==> src/rtl/decoder_proj_pkg.sv <==
// Shared defaults and FSM state type for the decoder input conditioner.
package decoder_proj_pkg;

  localparam int WIDTH_DEF         = 7;
  localparam int STABLE_CYCLES_DEF = 4;

  typedef enum logic {
    STABLE = 1'b0,
    SETTLE = 1'b1
  } cond_state_t;

endpackage

==> src/rtl/decoder_in_sync2.sv <==
// Two-flop synchronizer, one independent flop pair per pad bit.
module decoder_in_sync2
  import decoder_proj_pkg::*;
#(
  parameter int WIDTH = WIDTH_DEF
) (
  input  logic             clock,
  input  logic             reset_n,
  input  logic [WIDTH-1:0] async_i,
  output logic [WIDTH-1:0] sync_o
);

  genvar gi;
  generate
    for (gi = 0; gi < WIDTH; gi++) begin : g_bit
      logic meta_q;
      logic sync_q;

      // Metastability-settling flop followed by the stable output flop.
      always_ff @(posedge clock) begin
        if (!reset_n) begin
          meta_q <= 1'b0;
          sync_q <= 1'b0;
        end else begin
          meta_q <= async_i[gi];
          sync_q <= meta_q;
        end
      end

      assign sync_o[gi] = sync_q;
    end
  endgenerate

endmodule

==> src/rtl/decoder_in_conditioner.sv <==
// Pad-code conditioner: synchronizes io_in, qualifies a new code once it has
// been seen STABLE_CYCLES consecutive samples, and presents it with a
// valid/ready handshake. Optional sticky overrun flag enabled by the macro
// DECODER_IN_OVERRUN_EN.
module decoder_in_conditioner
  import decoder_proj_pkg::*;
#(
  parameter int WIDTH         = WIDTH_DEF,
  parameter int STABLE_CYCLES = STABLE_CYCLES_DEF
) (
  input  logic             clock,
  input  logic             reset_n,
  input  logic [WIDTH-1:0] io_in,
  output logic [WIDTH-1:0] out_code,
  output logic             out_valid,
  input  logic             out_ready
`ifdef DECODER_IN_OVERRUN_EN
  ,
  output logic             overrun
`endif
);

  // Counter only ever needs to reach STABLE_CYCLES-1.
  localparam int CNT_W = (STABLE_CYCLES > 2) ? $clog2(STABLE_CYCLES) : 1;
  localparam logic [CNT_W-1:0] CNT_LAST = CNT_W'(STABLE_CYCLES - 1);
  localparam logic [CNT_W-1:0] CNT_ONE  = CNT_W'(1);

  logic [WIDTH-1:0] sync2;
  cond_state_t      state_q;
  logic [WIDTH-1:0] cand_q;
  logic [WIDTH-1:0] acc_q;
  logic [CNT_W-1:0] cnt_q;
  logic [WIDTH-1:0] out_code_q;
  logic             out_valid_q;
  logic             commit;

  decoder_in_sync2 #(
    .WIDTH (WIDTH)
  ) u_sync (
    .clock   (clock),
    .reset_n (reset_n),
    .async_i (io_in),
    .sync_o  (sync2)
  );

  // Candidate has been held long enough on this sample: accept it now.
  assign commit = (state_q == SETTLE) && (sync2 == cand_q) && (cnt_q == CNT_LAST);

  // Qualification FSM plus the registered handshake outputs.
  always_ff @(posedge clock) begin
    if (!reset_n) begin
      state_q     <= STABLE;
      cand_q      <= '0;
      acc_q       <= '0;
      cnt_q       <= '0;
      out_code_q  <= '0;
      out_valid_q <= 1'b0;
    end else begin
      if (out_valid_q && out_ready) begin
        out_valid_q <= 1'b0;
      end
      case (state_q)
        STABLE: begin
          if (sync2 != acc_q) begin
            cand_q  <= sync2;
            cnt_q   <= CNT_ONE;
            state_q <= SETTLE;
          end
        end
        SETTLE: begin
          if (sync2 != cand_q) begin
            // Glitch: back to idle if the old code reappeared, else restart.
            if (sync2 == acc_q) begin
              state_q <= STABLE;
            end else begin
              cand_q <= sync2;
              cnt_q  <= CNT_ONE;
            end
          end else if (cnt_q != CNT_LAST) begin
            cnt_q <= cnt_q + CNT_ONE;
          end else begin
            // Commit overrides a same-edge handshake clear.
            acc_q       <= cand_q;
            out_code_q  <= cand_q;
            out_valid_q <= 1'b1;
            state_q     <= STABLE;
          end
        end
        default: state_q <= STABLE;
      endcase
    end
  end

  assign out_code  = out_code_q;
  assign out_valid = out_valid_q;

`ifdef DECODER_IN_OVERRUN_EN
  logic overrun_q;

  // Sticky: a pending code was replaced before the decoder took it.
  always_ff @(posedge clock) begin
    if (!reset_n) begin
      overrun_q <= 1'b0;
    end else if (commit && out_valid_q && !out_ready) begin
      overrun_q <= 1'b1;
    end
  end

  assign overrun = overrun_q;
`else
  logic unused_commit;
  assign unused_commit = commit;
`endif

endmodule

==> config.mk <==
export PLATFORM = ihp-sg13g2
export DESIGN_NAME = decoder_in_conditioner
export DESIGN_NICKNAME = d
export VERILOG_FILES = /design/src/rtl/decoder_proj_pkg.sv /design/src/rtl/decoder_in_sync2.sv /design/src/rtl/decoder_in_conditioner.sv
export SDC_FILE = /design/constraint.sdc
export NUM_CORES = 1
export LEC_CHECK = 0
export ABC_AREA = 1
export BUFFER_PORTS_ARGS = -buffer_cell sg13g2_buf_1
export CAP_MARGIN = 20
export CORE_MARGIN = 20
export CORE_UTILIZATION = 52
export CTS_BUF_LIST = sg13g2_buf_4 sg13g2_buf_8 sg13g2_buf_16
export DETAILED_ROUTE_END_ITERATION = 8
export GPL_ROUTABILITY_DRIVEN = 0
export PLACE_DENSITY = 0.78
export SKIP_CTS_REPAIR_TIMING = 1
export SLEW_MARGIN = 20
export SYNTH_ARGS = -nofsm -noshare
export SYNTH_HDL_FRONTEND = slang
export SYNTH_SLANG_ARGS = --single-unit
==> constraint.sdc <==
create_clock -name clock -period 1.1 [get_ports clock]
set_clock_uncertainty 0.1 [all_clocks]
set_input_delay 0 -clock clock [delete_from_list [all_inputs] [get_ports clock]]
set_output_delay 0 -clock clock [all_outputs]
set_load 0.005 [all_outputs]
==> ihp-sg13g2_excerpts/config.mk <==
# From ihp-sg13g2/config.mk (excerpt)
# The design's config.mk overrides what is set with ?=.
export DONT_USE_CELLS += \
sg13g2_lgcp_1 \
sg13g2_sighold \
sg13g2_slgcp_1 \
sg13g2_dfrbp_2
export IO_PLACER_V ?= Metal2
export IO_PLACER_H ?= Metal3
export CORE_MARGIN ?= 17.5
export PLACE_DENSITY ?= 0.65
export MIN_ROUTING_LAYER    ?= Metal2
export MAX_ROUTING_LAYER    ?= Metal5
==> ihp-sg13g2_excerpts/tech.lef <==
# From ihp-sg13g2/lef/sg13g2_tech.lef (excerpt)
LAYER Metal2
  TYPE ROUTING ;
  DIRECTION VERTICAL ;
  PITCH 0.48 ;
  WIDTH 0.20 ;
END Metal2
LAYER Metal3
  TYPE ROUTING ;
  DIRECTION HORIZONTAL ;
  PITCH 0.42 ;
  WIDTH 0.20 ;
END Metal3
LAYER Metal4
  TYPE ROUTING ;
  DIRECTION VERTICAL ;
  PITCH 0.48 ;
  WIDTH 0.20 ;
END Metal4
LAYER Metal5
  TYPE ROUTING ;
  DIRECTION HORIZONTAL ;
  PITCH 0.42 ;
  WIDTH 0.20 ;
END Metal5
# From ihp-sg13g2/lef/sg13g2_stdcell.lef (excerpt)
SITE CoreSite
  CLASS CORE ;
  SIZE 0.48 BY 3.78 ;
END CoreSite
==> ihp-sg13g2_excerpts/setRC.tcl <==
# From ihp-sg13g2/setRC.tcl (excerpt)
# Resistance in kohm and capacitance in pF, per um of wire. Final timing uses extracted values instead.
set_layer_rc -layer Metal2 -resistance 2.53519E-03 -capacitance 1.69121E-04
set_layer_rc -layer Metal3 -resistance 1.54329E-03 -capacitance 1.82832E-04
set_layer_rc -layer Metal4 -resistance 6.31424E-04 -capacitance 1.66454E-04
set_layer_rc -layer Metal5 -resistance 6.84051E-04 -capacitance 8.57431E-05
set_wire_rc -signal -resistance 2.07259E-03 -capacitance 1.73072E-04
set_wire_rc -clock -resistance 2.48603E-03 -capacitance 1.44812E-04
==> ihp-sg13g2_excerpts/cells.lib <==
/* Excerpt of the cell library that the flow read, with its values unchanged. It holds, for a
   selection of cell families, the type with the most total area after synthesis of run 1. It also
   covers part of the worst setup path after layout of run 1. Delay tables are given for some arcs
   of that path, cut to the rows and columns near its slews and loads. Further tables are examples,
   with their first few index points only. Other cells, attributes and tables are omitted. */
/* ihp-sg13g2/lib/sg13g2_stdcell_typ_1p20V_25C.lib */
library (sg13g2_stdcell_typ_1p20V_25C) {
  delay_model : table_lookup;
  capacitive_load_unit (1,pf);
  leakage_power_unit : "1pW";
  time_unit : "1ns";
  voltage_unit : "1V";
  nom_temperature : 25;
  nom_voltage : 1.2;
  operating_conditions (sg13g2_stdcell_typ_1p20V_25C) {
    process : 1;
    temperature : 25;
    voltage : 1.2;
  }
  power_lut_template (POWER_7x7ds1) {
    variable_1 : input_transition_time;
    variable_2 : total_output_net_capacitance;
  }
  lu_table_template (TIMING_DELAY_7x7ds1) {
    variable_1 : input_net_transition;
    variable_2 : total_output_net_capacitance;
  }
  power_lut_template (passive_POWER_7x1ds1) {
    variable_1 : input_transition_time;
  }
  cell (sg13g2_buf_2) {
    area : 9.072;
    pin (X) {
      direction : "output";
      function : "A";
      max_capacitance : 0.6;
      timing () {
        related_pin : "A";
        timing_sense : positive_unate;
        timing_type : combinational;
        cell_fall (TIMING_DELAY_7x7ds1) {
          index_1 ("0.0186, 0.0966, 0.174");
          index_2 ("0.001, 0.0468");
          values ( \
            "0.0610477, 0.122568", \
            "0.0973287, 0.160149", \
            "0.121182, 0.185907" \
          );
        }
      }
    }
    pin (A) {
      direction : "input";
      capacitance : 0.00261926;
      rise_capacitance : 0.002663;
      fall_capacitance : 0.00257552;
    }
  }
  cell (sg13g2_dfrbpq_1) {
    area : 48.9888;
    cell_leakage_power : 510.516;
    pin (Q) {
      direction : "output";
      function : "IQ";
      max_capacitance : 0.3;
    }
    pin (CLK) {
      direction : "input";
      capacitance : 0.00276968;
      rise_capacitance : 0.00296935;
      fall_capacitance : 0.00253673;
      internal_power () {
        rise_power (passive_POWER_7x1ds1) {
          index_1 ("0.0186, 0.0966");
          values ( \
            "0.0110468, 0.0106605" \
          );
        }
      }
    }
    pin (D) {
      direction : "input";
      capacitance : 0.00141962;
      rise_capacitance : 0.00140953;
      fall_capacitance : 0.00142972;
    }
    pin (RESET_B) {
      direction : "input";
      capacitance : 0.00508666;
      rise_capacitance : 0.00509659;
      fall_capacitance : 0.00507838;
    }
    ff (IQ,IQN) {
      clear : "RESET_B'";
      clocked_on : "CLK";
      next_state : "D";
    }
  }
  cell (sg13g2_dfrbpq_2) {
    area : 50.8032;
    pin (Q) {
      direction : "output";
      function : "IQ";
      max_capacitance : 0.6;
      timing () {
        related_pin : "CLK";
        timing_sense : non_unate;
        timing_type : rising_edge;
        cell_rise (TIMING_DELAY_7x7ds1) {
          index_1 ("0.0186, 0.0966");
          index_2 ("0.001, 0.0468");
          values ( \
            "0.167479, 0.239245", \
            "0.205028, 0.276785" \
          );
        }
      }
    }
    pin (CLK) {
      direction : "input";
      capacitance : 0.00277906;
      rise_capacitance : 0.00297907;
      fall_capacitance : 0.00254571;
    }
    pin (D) {
      direction : "input";
      capacitance : 0.00142328;
      rise_capacitance : 0.00141333;
      fall_capacitance : 0.00143324;
    }
    pin (RESET_B) {
      direction : "input";
      capacitance : 0.00513072;
      rise_capacitance : 0.00514108;
      fall_capacitance : 0.00512209;
    }
    ff (IQ,IQN) {
      clear : "RESET_B'";
      clocked_on : "CLK";
      next_state : "D";
    }
  }
  cell (sg13g2_inv_1) {
    area : 5.4432;
    cell_leakage_power : 63.0032;
    pin (Y) {
      direction : "output";
      function : "!(A)";
      max_capacitance : 0.3;
    }
    pin (A) {
      direction : "input";
      capacitance : 0.00286745;
      rise_capacitance : 0.0029192;
      fall_capacitance : 0.00281571;
    }
  }
  cell (sg13g2_nand2_1) {
    area : 7.2576;
    cell_leakage_power : 81.2456;
    pin (Y) {
      direction : "output";
      function : "!(A*B)";
      max_capacitance : 0.3;
      internal_power () {
        related_pin : "B";
        rise_power (POWER_7x7ds1) {
          index_1 ("0.0186, 0.0966, 0.174");
          index_2 ("0.001, 0.0234, 0.039");
          values ( \
            "0.00191815, 0.00206323, 0.00203896", \
            "0.00176814, 0.00192937, 0.00193448", \
            "0.00188254, 0.00186873, 0.00190522" \
          );
        }
      }
    }
    pin (A) {
      direction : "input";
      capacitance : 0.00288593;
      rise_capacitance : 0.00292764;
      fall_capacitance : 0.00284422;
    }
    pin (B) {
      direction : "input";
      capacitance : 0.00297812;
      rise_capacitance : 0.00309603;
      fall_capacitance : 0.0028602;
    }
  }
  cell (sg13g2_nand2_2) {
    area : 10.8864;
    pin (Y) {
      direction : "output";
      function : "!(A*B)";
      max_capacitance : 0.6;
      timing () {
        related_pin : "A";
        timing_sense : negative_unate;
        timing_type : combinational;
        cell_rise (TIMING_DELAY_7x7ds1) {
          index_1 ("0.0186, 0.0966, 0.174");
          index_2 ("0.001, 0.0468, 0.078");
          values ( \
            "0.0204448, 0.0866931, 0.130066", \
            "0.0389719, 0.129352, 0.17423", \
            "0.0479238, 0.162963, 0.213153" \
          );
        }
        cell_fall (TIMING_DELAY_7x7ds1) {
          index_1 ("0.0186, 0.0966, 0.174");
          index_2 ("0.001, 0.0468");
          values ( \
            "0.027759, 0.128487", \
            "0.0486642, 0.169885", \
            "0.0604594, 0.205843" \
          );
        }
      }
    }
    pin (A) {
      direction : "input";
      capacitance : 0.00559162;
      rise_capacitance : 0.00568422;
      fall_capacitance : 0.00549903;
    }
    pin (B) {
      direction : "input";
      capacitance : 0.00571313;
      rise_capacitance : 0.00595231;
      fall_capacitance : 0.00547395;
    }
  }
  cell (sg13g2_nor2_1) {
    area : 7.2576;
    cell_leakage_power : 82.9235;
    pin (Y) {
      direction : "output";
      function : "!(A+B)";
      max_capacitance : 0.3;
    }
    pin (A) {
      direction : "input";
      capacitance : 0.00304068;
      rise_capacitance : 0.00301218;
      fall_capacitance : 0.00306918;
    }
    pin (B) {
      direction : "input";
      capacitance : 0.00291906;
      rise_capacitance : 0.00299277;
      fall_capacitance : 0.00284534;
    }
  }
  cell (sg13g2_nor2_2) {
    area : 10.8864;
    pin (Y) {
      direction : "output";
      function : "!(A+B)";
      max_capacitance : 0.3;
      timing () {
        related_pin : "B";
        timing_sense : negative_unate;
        timing_type : combinational;
        cell_rise (TIMING_DELAY_7x7ds1) {
          index_1 ("0.0186, 0.0966");
          index_2 ("0.001, 0.0234, 0.039");
          values ( \
            "0.0310609, 0.0993172, 0.144975", \
            "0.0515849, 0.133242, 0.179925" \
          );
        }
      }
    }
    pin (A) {
      direction : "input";
      capacitance : 0.00580332;
      rise_capacitance : 0.0057576;
      fall_capacitance : 0.00584904;
    }
    pin (B) {
      direction : "input";
      capacitance : 0.00560432;
      rise_capacitance : 0.00575112;
      fall_capacitance : 0.00545751;
    }
  }
  cell (sg13g2_xnor2_1) {
    area : 14.5152;
    cell_leakage_power : 194.767;
    pin (Y) {
      direction : "output";
      function : "!(A^B)";
      max_capacitance : 0.3;
      timing () {
        related_pin : "B";
        timing_sense : non_unate;
        timing_type : combinational;
        cell_rise (TIMING_DELAY_7x7ds1) {
          index_1 ("0.0186, 0.0966, 0.174");
          index_2 ("0.001, 0.0234, 0.039");
          values ( \
            "0.04714, 0.18021, 0.270233", \
            "0.0754391, 0.216223, 0.306536", \
            "0.0931871, 0.250497, 0.341779" \
          );
        }
      }
    }
    pin (A) {
      direction : "input";
      capacitance : 0.00562179;
      rise_capacitance : 0.00565498;
      fall_capacitance : 0.0055886;
    }
    pin (B) {
      direction : "input";
      capacitance : 0.00508831;
      rise_capacitance : 0.00510961;
      fall_capacitance : 0.00506701;
    }
  }
}
== Word-level counts from Yosys, hierarchy flattened ==
Cells that the tools add are included.

* Register bits: 32

* Bitwise operators: 3
* Equal/unequal tests: 9
* $add $sub $neg: 1
* Multiplexer cells: 18
* Reductions and logical operators: 4

{| class="wikitable"
|+ Operator list
! kind !! number
|-
| 2-to-1 mux 7 bit || 3
|-
| inequality test 7 bit || 2
|-
| one-hot mux 7 bit (2 select lines) || 1
|-
| AND reduction 3 bit || 3
|-
| 2-to-1 mux 1 bit || 8
|-
| 2-to-1 mux 2 bit || 4
|-
| == test 7 bit || 1
|-
| inequality test 2 bit, second input constant || 3
|-
| one-hot mux 2 bit (2 select lines) || 1
|-
| inequality test 3 x 1 -> 1 bit, second input constant || 1
|-
| inequality test 3 bit, second input constant || 1
|-
| NOT 1 bit || 3
|-
| adder 2 x 1 -> 2 bit, second input constant || 1
|-
| inequality test 2 x 1 -> 1 bit, second input constant || 1
|-
| one-hot mux 1 bit (2 select lines) || 1
|-
| logical AND 1 bit || 1
|}

== Logic depth before layout (Yosys ltp) ==
Gate-level depths: netlist of run 1.

* Depth after elaboration: 5
* Mapped depth: 11
* Mapped depth without buffers: 10

== Modules after synthesis ==
Synthesis of run 1 repeated with hierarchy kept, for this count alone.

* Cell total of the unflattened synthesis: 206
* Area, all modules: 3073.6 um^2

{| class="wikitable"
|+ By module, submodules not included
! module !! sequential area each (um^2) !! instances !! area each (um^2) !! cells each
|-
| decoder_in_conditioner || 881.8 || 1 || 2052.1 || 155
|-
| decoder_in_sync2 || 685.8 || 1 || 1021.5 || 51
|}

== Worst setup path before layout of run 1 ==
No wires, ideal clock.

* Path kind: reg2reg
* From: register u_sync.g_bit[5].sync_q
* To: register out_code_q[5], in the netlist out_code[5]
* Setup time: 0.118 ns
* Stages on the path, launching flop included: 11
* Required time: 0.882 ns
* Path buffers: 2
* Clock period less this slack: 1.070 ns
* Data arrival time: 0.852 ns
* Slack: 0.030 ns
* Cell sequence: dfrbpq_1 inv_4 nand2_2 nand3_1 nor2_2 nand3b_1 buf_4 buf_8 nand2_2 nand2_2 nor2_2

* Longest elaborated chain between the ends: 3

{| class="wikitable"
|+ RTL lines
! what !! line !! source
|-
| from (decl) || decoder_in_sync2.sv:17 || <nowiki>logic sync_q;</nowiki>
|-
| from (signal assigned) || decoder_in_sync2.sv:26 || <nowiki>sync_q <= meta_q;</nowiki>
|-
| inequality test 7 bit || decoder_in_conditioner.sv:71 || <nowiki>if (sync2 != cand_q) begin</nowiki>
|-
| NOT 1 bit (no line) || -- ||
|-
| AND reduction 3 bit (no line) || -- ||
|-
| to (signal assigned) || decoder_in_conditioner.sv:84 || <nowiki>out_code_q <= cand_q;</nowiki>
|-
| to (decl) || decoder_in_conditioner.sv:33 || <nowiki>logic [WIDTH-1:0] out_code_q;</nowiki>
|}

No other way between the ends.
A chain may end at the register's enable or synchronous reset.

== Final worst setup path of run 1 ==
* From: register u_sync.g_bit[4].sync_q
* To: register out_code_q[3], in the netlist out_code[3]

* Longest elaborated chain between the ends: 3

{| class="wikitable"
|+ RTL lines
! what !! line
|-
| from (decl) || decoder_in_sync2.sv:17
|-
| from (signal assigned) || decoder_in_sync2.sv:26
|-
| inequality test 7 bit || decoder_in_conditioner.sv:71
|-
| NOT 1 bit (no line) || --
|-
| AND reduction 3 bit (no line) || --
|}

No other way between the ends.

== Use of the excerpt's cells after synthesis of run 1 ==
{| class="wikitable"
|+ Cells by type
! cell !! number !! area of all instances (um^2)
|-
| dfrbpq_1 || 32 || 1567.6
|-
| nand2_1 || 45 || 326.6
|-
| nor2_1 || 33 || 239.5
|-
| inv_1 || 30 || 163.3
|-
| xnor2_1 || 11 || 159.7
|-
| nand2_2 || 6 || 65.3
|-
| nor2_2 || 5 || 54.4
|-
| buf_2 || 1 || 9.1
|-
| types not in the excerpt (12) || 29 || 290.3
|-
| all cells || 192 || 2875.8
|}

== Slew, load and delay along the final worst setup path of run 1 ==
Loads are pin plus wire capacitance. Wire resistance can move a delay away from a plain table lookup.

* Path kind: reg2reg
* Launch clock arrival: 0.2132 ns

{| class="wikitable"
|+ Arc by arc
! cell !! pins !! edges !! wire delay to the input (ns) !! input transition (ns) !! output load (pF) !! arc delay (ns) !! output arrival (ns)
|-
| dfrbpq_2 || CLK -> Q || rise -> rise || 0.0000 || 0.0343 || 0.0213 || 0.2067 || 0.4199
|-
| xnor2_1 || B -> Y || rise -> rise || 0.0003 || 0.0553 || 0.0097 || 0.1137 || 0.5338
|-
| nand2_2 || B -> Y || rise -> fall || 0.0001 || 0.1096 || 0.0098 || 0.0819 || 0.6159
|-
| nor2_2 || B -> Y || fall -> rise || 0.0002 || 0.0549 || 0.0147 || 0.0862 || 0.7022
|-
| nand3b_1 || C -> Y || rise -> fall || 0.0001 || 0.0804 || 0.0098 || 0.1349 || 0.8372
|-
| buf_2 || A -> X || fall -> fall || 0.0001 || 0.1061 || 0.0120 || 0.1154 || 0.9526
|-
| buf_8 || A -> X || fall -> fall || 0.0002 || 0.0332 || 0.0472 || 0.0861 || 1.0389
|-
| nand2_2 || A -> Y || fall -> rise || 0.0005 || 0.0323 || 0.0106 || 0.0384 || 1.0779
|-
| nand2_2 || A -> Y || rise -> fall || 0.0001 || 0.0362 || 0.0106 || 0.0544 || 1.1324
|-
| nor2_2 || A -> Y || fall -> rise || 0.0001 || 0.0598 || 0.0025 || 0.0565 || 1.1890
|}

* Data arrival time: 1.1891 ns
* Required time: 1.0985 ns
* Slack: -0.0906 ns

==> results of run 1 <==
[placed cells by master (no fill, tap or decap), drive strengths merged, types with 4 or more instances in the layout]
cell type    synthesis  routed
dfrbpq              32      32
inv                 34      34
nand2               51      51
buf                  5      57
xnor2               11      11
a21oi                4       4
nand3               11      11
nor2                38      38
tiehi                1      32
dlygate4sd3          0      11
[routing by layer]
metal | vias to the layer above | wire [µm] | part of all wire [%]
Metal3 | 19 | 1740 | 37
Metal1 | 750 | - | -
Metal4 | 0 | 94 | 2.0
Metal2 | 533 | 2830 | 61
Metal5 | - | 0 | 0
[registers in the layout, summed over array words and instances (netlist names)]
register / count
cand_q: 7
cnt_q: 2
out_code: 7
out_valid: 1
state_q: 1
u_sync.g_bit.meta_q: 7
u_sync.g_bit.sync_q: 7
[critical path, delay by kind of cell (launching register included)]
family        cells  cell delay, ns
simple gates      6            0.45
flops             1            0.21
buf+inv           2            0.21
xor+xnor          1            0.11
[synthesized netlist by cell type]
cell / count / area share (%)
xor2_1: 1 / 0.50
dfrbpq_1: 32 / 55
nand3_1: 11 / 3.5
buf_2: 1 / 0.32
inv_1: 30 / 5.7
nand2_2: 6 / 2.3
nor2b_1: 1 / 0.32
xnor2_1: 11 / 5.6
inv_2: 1 / 0.25
nand3b_1: 1 / 0.44
buf_1: 2 / 0.50
nand2_1: 45 / 11
a21oi_1: 4 / 1.3
tiehi: 1 / 0.25
nand2b_1: 2 / 0.63
nor2_2: 5 / 1.9
buf_8: 1 / 0.82
buf_4: 1 / 0.50
nor2_1: 33 / 8.3
inv_4: 3 / 1.1
[final cells by class]
| class | count | area [µm²] | area share [%] |
|---|---|---|---|
| Sequential cell | 32 | 1590 | 41.1 |
| Multi-Input combinational cell | 120 | 1120 | 29.1 |
| Timing Repair Buffer | 59 | 584 | 15.1 |
| Tie cell | 32 | 232 | 6.02 |
| Inverter | 34 | 203 | 5.27 |
| Clock buffer | 9 | 131 | 3.39 |
[power breakdown]
part / internal, mW / total [mW] / switching, mW
Combinational: 0.120 / 0.262 / 0.142
Sequential: 1.65 / 1.68 / 0.0264
Clock: 0.298 / 0.539 / 0.241
[through the flow]
stage | utilization (%) | instances | hold slack, ns | cell area, µm² | TNS, ns
2_1_floorplan | - | 223 | -0.0169 | 3100 | 0
3_3_place_gp | 66.2 | 255 | 0.0421 | 3330 | -0.790
3_5_place_dp | 66.2 | 255 | 0.0450 | 3330 | -1.10
4_1_cts | 68.8 | 264 | -0.189 | 3460 | -1.34
5_1_grt | 76.7 | 286 | 0.168 | 3860 | -1.63
6_report | 76.7 | 286 | 0.155 | 3860 | -0.500
[logic make-up after synthesis]
kind of cell | synth area share, %
AO/OA/AOI/OAI | 1.26
XOR/XNOR | 6.06
AND/OR/NAND/NOR | 28.7
other | 0.252
flip-flops | 54.5
buffers and inverters | 9.21
[final timing paths]
kind | endpoint | slack, ns | depth (start not counted)
min | u_sync.g_bit[4].sync_q$_SDFF_PN0_ | 0.16 | 2
min reg2reg | u_sync.g_bit[4].sync_q$_SDFF_PN0_ | 0.16 | 2
max reg2reg | out_code[3]$_SDFFE_PN0P_ | -0.09 | 9
max | out_code[3]$_SDFFE_PN0P_ | -0.09 | 9
==> impl_metrics.tcl, run 1 <==
set metrics [dict create \
    grt_overflow 0 \
    use_metal3_pct 7.01 \
    slew_headroom_pct 91.7 \
    outcome "finished, violations left" \
    io_pins 18 \
    syn-mean-instance-area_um2 15.0 \
    first_iter_violations 63 \
    initial_utilization_pct 57.2 \
    min_from "u_sync.g_bit[4].meta_q$_SDFF_PN0_" \
    drc 0 \
    crit_type "flip-flop to flip-flop" \
    antenna_found_initial 0 \
    worstSetupEndpointType "flip-flop" \
    die_h_um 114 \
    diodes 0 \
    fillers 226 \
    track_usage_pct 5.18 \
    finalHoldViolCount 0 \
    taps 0 \
    tritoncts "built" \
    worstSetupStartpoint "u_sync.g_bit[4].sync_q$_SDFF_PN0_" \
    fin_nets 298 \
    p_per_area_mw_per_mm2 642 \
    yosysSeqAreaShare_pct 54.5 \
    ys_seq_elements 32 \
    cp_slowest_cell "dfrbpq_2" \
    use_metal4_pct 0 \
    ys_warn_count 1 \
    cp_common_cell "nand2_2" \
    worstPathCellList "xnor2_1 > nand2_2 > nor2_2 > nand3b_1 > buf_2 > buf_8 > nand2_2 > nand2_2 > nor2_2" \
    synthCells 192 \
    grt_pass1_vias 1235 \
    dr.pass1.iters 4 \
    routedWlPerCell_um 16.3 \
    r2r-start "u_sync.g_bit[4].sync_q$_SDFF_PN0_" \
    drv_fanout 0 \
    yosysUniqueCellTypes 20 \
    worst_slack_ns -0.0906 \
    root_buffer "buf_4" \
    worst_pin_slew_ns 0.208 \
    drtAntennaViolNets 0 \
    p_leak_nw 96.5 \
    fmaxAchievable_ghz 0.840 \
    drt-total-wl_um 4670 \
    cp.required_ns 1.10 \
    area_delta_synth_final_pct 34.2 \
    via_count 1302 \
    fp-row-count 18 \
    use_metal2_pct 14.7 \
    htreeDepth 3 \
    setup_viol 14 \
    post-place-ws_ns -0.131 \
    drv_cap 0 \
    busiest_layer "Metal2" \
    min_period_over_period_pct 108 \
    drive_above_1_share_pct 23.1 \
    rsz0062_at_grt "true" \
    path_clk_slew_ns 0.03 \
    syn-cell-area_mm2 0.00288 \
    final.min_clock_period_ns 1.19 \
    dp_hpwl_um 3230 \
    cp_slowest_stage_delay_ns 0.21 \
    slew_violations 0 \
    grt_start_max_net_pins 9 \
    failed_checks "setup timing" \
    numCtsBuffers 9 \
    crit_path_max_fanout 8 \
    peakVddDrop_mv 8.81 \
    clk_latency_ns 0.22 \
    startpoint_type "flip-flop" \
    clock-sinks 32 \
    power.total_mw 2.48 \
    coreArea_mm2 0.00503 \
    die-area_mm2 0.0131 \
    vias_per_cell 4.55 \
    cts_buffer_depth 2 \
    io_buffers 17 \
    hp-class "flip-flop to flip-flop" \
    grt_pass1_wl_um 7120 \
    fp.dieW_um 114 \
    critPathArrivalTime_ns 1.19 \
]
(Power assumes the default switching activity.)
==> run 2, diff against run 1 <==
BUFFER_PORTS_ARGS = -buffer_cell sg13g2_buf_4   (was -buffer_cell sg13g2_buf_1)
CTS_CLUSTER_SIZE = 6   (was unset)
==> impl_metrics.tcl, run 2 (same netlist as run 1, synthesis figures left out) <==
set metrics [dict create \
    outcome "finished, violations left" \
    failed_checks "setup timing" \
    cp_slowest_stage_delay_ns 0.19 \
    cp.required_ns 1.10 \
    track_usage_pct 5.08 \
    stdcell_count 297 \
    initial_utilization_pct 57.2 \
    grt_overflow 0 \
    min_period_over_period_pct 109 \
    clock-sinks 32 \
    hp-class "primary input to flip-flop" \
    setup_viol 20 \
    rsz0062_at_grt "true" \
    grt_pass1_vias 1210 \
    dp_hpwl_um 3400 \
    die-area_mm2 0.0131 \
    final.min_clock_period_ns 1.20 \
    fp-row-count 18 \
    cp_slowest_cell "dfrbpq_1" \
    whs_path_depth 4 \
    path_delay_family "simple AND/OR/NAND/NOR gates" \
    slew_headroom_pct 93.1 \
    fp.dieW_um 114 \
    worst_slack_ns -0.104 \
    first_iter_violations 51 \
    cts_buffer_depth 2 \
    worst-path-stages 9 \
    slew_violations 0 \
    root_buffer "buf_4" \
    drc 0 \
    via_count 1403 \
    worst_pin_slew_ns 0.174 \
    area_delta_synth_final_pct 45.9 \
    tritoncts "built" \
    critPathArrivalTime_ns 1.20 \
    reg2reg_depth 9 \
    fmaxAchievable_ghz 0.830 \
    coreArea_mm2 0.00503 \
    crit_path_max_fanout 4 \
    drt-total-wl_um 5300 \
    wl_metal4_um 203 \
    worstSetupEndpointType "flip-flop" \
    r2r-start "cand_q[2]$_SDFFE_PN0P_" \
    p_leak_nw 86.1 \
    drtAntennaViolNets 0 \
    drt-metal2-wl_um 3180 \
    min_from "reset_n" \
    vias_per_cell 4.72 \
    antenna_found_initial 0 \
    p_per_area_mw_per_mm2 604 \
    route.metal3.wl_um 1920 \
    grt_start_max_net_pins 9 \
    dr.pass1.iters 4 \
    fin_nets 309 \
    hold_slack_ns 0.00930 \
    htreeDepth 3 \
    diodes 0 \
    fillers 184 \
    critPathBufInv 2 \
    io_pins 18 \
    crit_type "flip-flop to flip-flop" \
    finalHoldViolCount 0 \
    numCtsBuffers 9 \
    taps 0 \
    path_clk_slew_ns 0.04 \
    drv_cap 0 \
    worstPathCellList "xnor2_1 > nand2_1 > nor2_2 > buf_2 > nand2_2 > buf_4 > nand3_1 > nand2_1 > nor2_2" \
    routedWlPerCell_um 17.8 \
    die_h_um 114 \
    grt_pass1_wl_um 6980 \
    peakVddDrop_mv 6.84 \
    clk_latency_ns 0.22 \
    numPlacedInstances 262 \
    final_cell_mix "32 x nand2_1, 32 x tiehi, 30 x inv_1, 30 x buf_4, 28 x buf_1" \
    drv_fanout 0 \
    io_buffers 17 \
    startpoint_type "flip-flop" \
    worstSetupStartpoint "cand_q[2]$_SDFFE_PN0P_" \
    drive_above_1_share_pct 29.3 \
]
run 2: cell count changes in the layout (fill, tap and decap cells not counted):
cell           before  now
buf_2               5    2
nor2_2             14   17
buf_4              11   30
inv_4               3    4
nand2_1            33   32
buf_1              39   28
buf_16              0    2
dlygate4sd3_1      11   16
nor2_1             24   21
nand2_2            18   19
buf_8               2    1
inv_2               1    0
run 2: routing by layer:
metal   global-route usage (%)  share of wire, %
Metal2                    13.6                60
Metal5                       0                 0
Metal4                       0               3.8
Metal3                    7.52                36
run 2: tightest hold or removal path, delay by kind of cell:
family / cells / cell delay, ns
AND/OR/NAND/NOR: 1 / 0.06
buffers and inverters: 3 / 0.24
run 2: power breakdown:
group | internal [mW] | total [mW] | switching (mW)
Combinational | 0.151 | 0.312 | 0.161
Sequential | 1.65 | 1.68 | 0.0275
Clock | 0.298 | 0.544 | 0.246
run 2: path summary, 6_finish.rpt:
path | slack [ns] | endpoint
min | 0.009 | u_sync.g_bit[5].sync_q$_SDFF_PN0_
max | -0.10 | cand_q[6]$_SDFFE_PN0P_
min reg2reg | 0.16 | u_sync.g_bit[5].sync_q$_SDFF_PN0_
max reg2reg | -0.10 | cand_q[6]$_SDFFE_PN0P_
run 2: final cells by class:
type / count / area (µm²) / area share (%)
inverter: 34 / 207 / 4.93
sequential: 32 / 1590 / 37.8
timing repair buffer: 70 / 902 / 21.5
tie: 32 / 232 / 5.54
clock buffer: 9 / 131 / 3.11
multi-input combinational: 120 / 1140 / 27.1
run 2: stage by stage:
step                      cell area (µm²)  util (%)  setup slack (ns)  TNS [ns]  power [mW]
after global placement               3510      69.8            -0.108    -0.834        1.90
after global routing                 4190      83.4            -0.175     -2.68        2.63
after floorplan                      3100         -            0.0300         0        1.82
final                                4190      83.4            -0.104     -1.29        2.54
after CTS                            3640      72.4            -0.129     -1.13        2.45
after detailed placement             3510      69.8            -0.115    -0.937        1.90
==> run 3, diff against run 2 <==
ABC_AREA = unset   (was 1)
BUFFER_PORTS_ARGS = -buffer_cell sg13g2_buf_2   (was -buffer_cell sg13g2_buf_4)
CORE_UTILIZATION = 51   (was 52)
GPL_ROUTABILITY_DRIVEN = unset   (was 0)
==> impl_metrics.tcl, run 3 <==
set metrics [dict create \
    io_buffers 17 \
    rsz0062_at_grt "true" \
    drc 0 \
    yosys.area.top_type "dfrbpq_1" \
    syn-mean-instance-area_um2 20.0 \
    synthCells 130 \
    multi_input_area_mm2 0.00100 \
    area_delta_synth_final_pct 35.6 \
    outcome "finished, violations left" \
    drive_above_1_share_pct 22.4 \
    cp.required_ns 1.10 \
    drt-total-wl_um 4250 \
    clock-sinks 32 \
    tritoncts "built" \
    cts_buffer_depth 2 \
    dr.pass1.iters 4 \
    worst_slack_ns -0.0930 \
    routedWlPerCell_um 19.0 \
    fillers 206 \
    synth.most_common_cell "dfrbpq_1" \
    fp.dieW_um 111 \
    crit_type "flip-flop to flip-flop" \
    whs_path_depth 1 \
    hold_slack_ns 0.158 \
    grt_start_max_net_pins 9 \
    grt_pass1_vias 1052 \
    p_per_area_mw_per_mm2 687 \
    startpoint_type "flip-flop" \
    synth_ff_type "dfrbpq_1" \
    drv_fanout 0 \
    setup_viol 17 \
    drtAntennaViolNets 0 \
    final.min_clock_period_ns 1.19 \
    drv_cap 0 \
    p_leak_nw 107 \
    synth.area.top_cells "dfrbpq_1 60%, and2_1 10%, xnor2_1 5.6%" \
    placed_area_mm2 0.00311 \
    reg2reg_depth 6 \
    diodes 0 \
    slew_headroom_pct 92.4 \
    ys_seq_elements 32 \
    final_common_cell "tiehi" \
    rrSetupSlack_ns -0.09 \
    taps 0 \
    final_cell_mix "32 x tiehi, 29 x and2_1, 25 x dfrbpq_1" \
    worstSetupEndpointType "flip-flop" \
    worstPathCellList "xnor2_1 > nand4_1 > nor3_2 > buf_8 > nand2b_1 > a21oi_1" \
    fp-row-count 18 \
    dp_hpwl_um 3020 \
    initial_utilization_pct 53.8 \
    critPathArrivalTime_ns 1.19 \
    fin_nets 228 \
    die_h_um 111 \
    fin_area_mm2 0.00353 \
    root_buffer "buf_4" \
    antenna_found_initial 0 \
    clk_latency_ns 0.22 \
    coreArea_mm2 0.00483 \
    via_count 1063 \
    grt_overflow 0 \
    yosysSeqAreaShare_pct 60.3 \
    first_iter_violations 54 \
    failed_checks "setup timing" \
    htreeDepth 3 \
    finalHoldViolCount 0 \
    cp_slowest_cell "nor3_2" \
    synth_commonest_cells "32 x dfrbpq_1, 29 x and2_1, 10 x xnor2_1" \
    synth_top_area_share_pct 60.3 \
    grt_pass1_wl_um 6500 \
    ys_warn_count 1 \
    crit_path_max_fanout 8 \
    numCtsBuffers 9 \
    worst_pin_slew_ns 0.190 \
    die-area_mm2 0.0124 \
    min_period_over_period_pct 108 \
    place_congestion 0.490 \
    path_clk_slew_ns 0.04 \
    io_pins 18 \
    slew_violations 0 \
    syn-cell-area_mm2 0.00260 \
    peakVddDrop_mv 10.1 \
    yosysUniqueCellTypes 21 \
    hp-class "flip-flop to flip-flop" \
    vias_per_cell 4.77 \
    fmaxAchievable_ghz 0.838 \
    cp_slowest_stage_delay_ns 0.21 \
    track_usage_pct 4.97 \
    ff_latch_area_mm2 0.00158 \
]
==> run 3: cell count changes after synthesis, moves of 4 or more <==
cell | before | now
nand3_1 | 11 | 0
nand4_1 | 0 | 5
and2_1 | 0 | 29
nand2_2 | 6 | 1
a21oi_1 | 4 | 8
nor2_1 | 33 | 0
nor2_2 | 5 | 0
nand2b_1 | 2 | 8
inv_1 | 30 | 3
nand2_1 | 45 | 8
mux2_1 | 0 | 7
==> run 3: logic make-up after synthesis <==
logic type | count (synthesis) | share of synthesized area [%]
AOI/OAI and AO/OA | 11 | 3.97
xor gates and xnor gates | 14 | 7.81
buffers and inverters | 7 | 2.37
DFF | 32 | 60.3
muxes | 7 | 4.88
other | 1 | 0.279
and+or+nand+nor | 58 | 20.4
==> run 3: final timing paths <==
check,start,end
hold reg to reg,u_sync.g_bit[4].meta_q$_SDFF_PN0_,u_sync.g_bit[4].sync_q$_SDFF_PN0_
setup reg to reg,u_sync.g_bit[1].sync_q$_SDFF_PN0_,out_code[5]$_SDFFE_PN0P_
hold / removal,u_sync.g_bit[4].meta_q$_SDFF_PN0_,u_sync.g_bit[4].sync_q$_SDFF_PN0_
setup / recovery,u_sync.g_bit[1].sync_q$_SDFF_PN0_,out_code[5]$_SDFFE_PN0P_
==> run 3: critical path: cells and delay by family (launching register included) <==
| kind | cells | cell delay [ns] |
|---|---|---|
| and+or+nand+nor | 3 | 0.44 |
| DFF | 1 | 0.20 |
| xor gates and xnor gates | 1 | 0.14 |
| buffers and inverters | 1 | 0.14 |
| AOI/OAI and AO/OA | 1 | 0.06 |
==> run 3: layer usage <==
layer   wire (µm)  up-vias  share of wire [%]  GRT usage (%)
Metal1          -      601                  -              -
Metal2       2560      441                 60           14.1
Metal4        133        0                3.1              0
Metal5          0        -                  0              0
Metal3       1550       21                 37           6.78
==> run 3: final cells by class <==
cell class / instances / share of cell area [%]
clock buffers: 9 / 3.70
tie cells: 32 / 6.58
multi-input cells: 90 / 28.4
inverters: 3 / 0.463
clock inverters: 7 / 1.08
flip-flops and latches: 32 / 44.8
repair buffers: 50 / 15.0
==> run 3: where the power goes <==
part / internal, mW / switching (mW) / total [mW]
Sequential: 1.62 / 0.0163 / 1.64
Clock: 0.318 / 0.284 / 0.602
Combinational: 0.104 / 0.0811 / 0.185
==> run 3: stage by stage <==
stage / setup slack (ns) / total power, mW / util, % / TNS, ns / cells
4_1_cts: -0.0976 / 2.39 / 67.9 / -1.21 / 213
3_3_place_gp: -0.0611 / 1.79 / 64.4 / -0.633 / 197
2_1_floorplan: 0.00172 / 1.75 / - / 0 / 161
5_1_grt: -0.170 / 2.51 / 73.0 / -2.38 / 223
3_5_place_dp: -0.0876 / 1.79 / 64.4 / -0.994 / 197
6_report: -0.0930 / 2.43 / 73.0 / -1.10 / 223
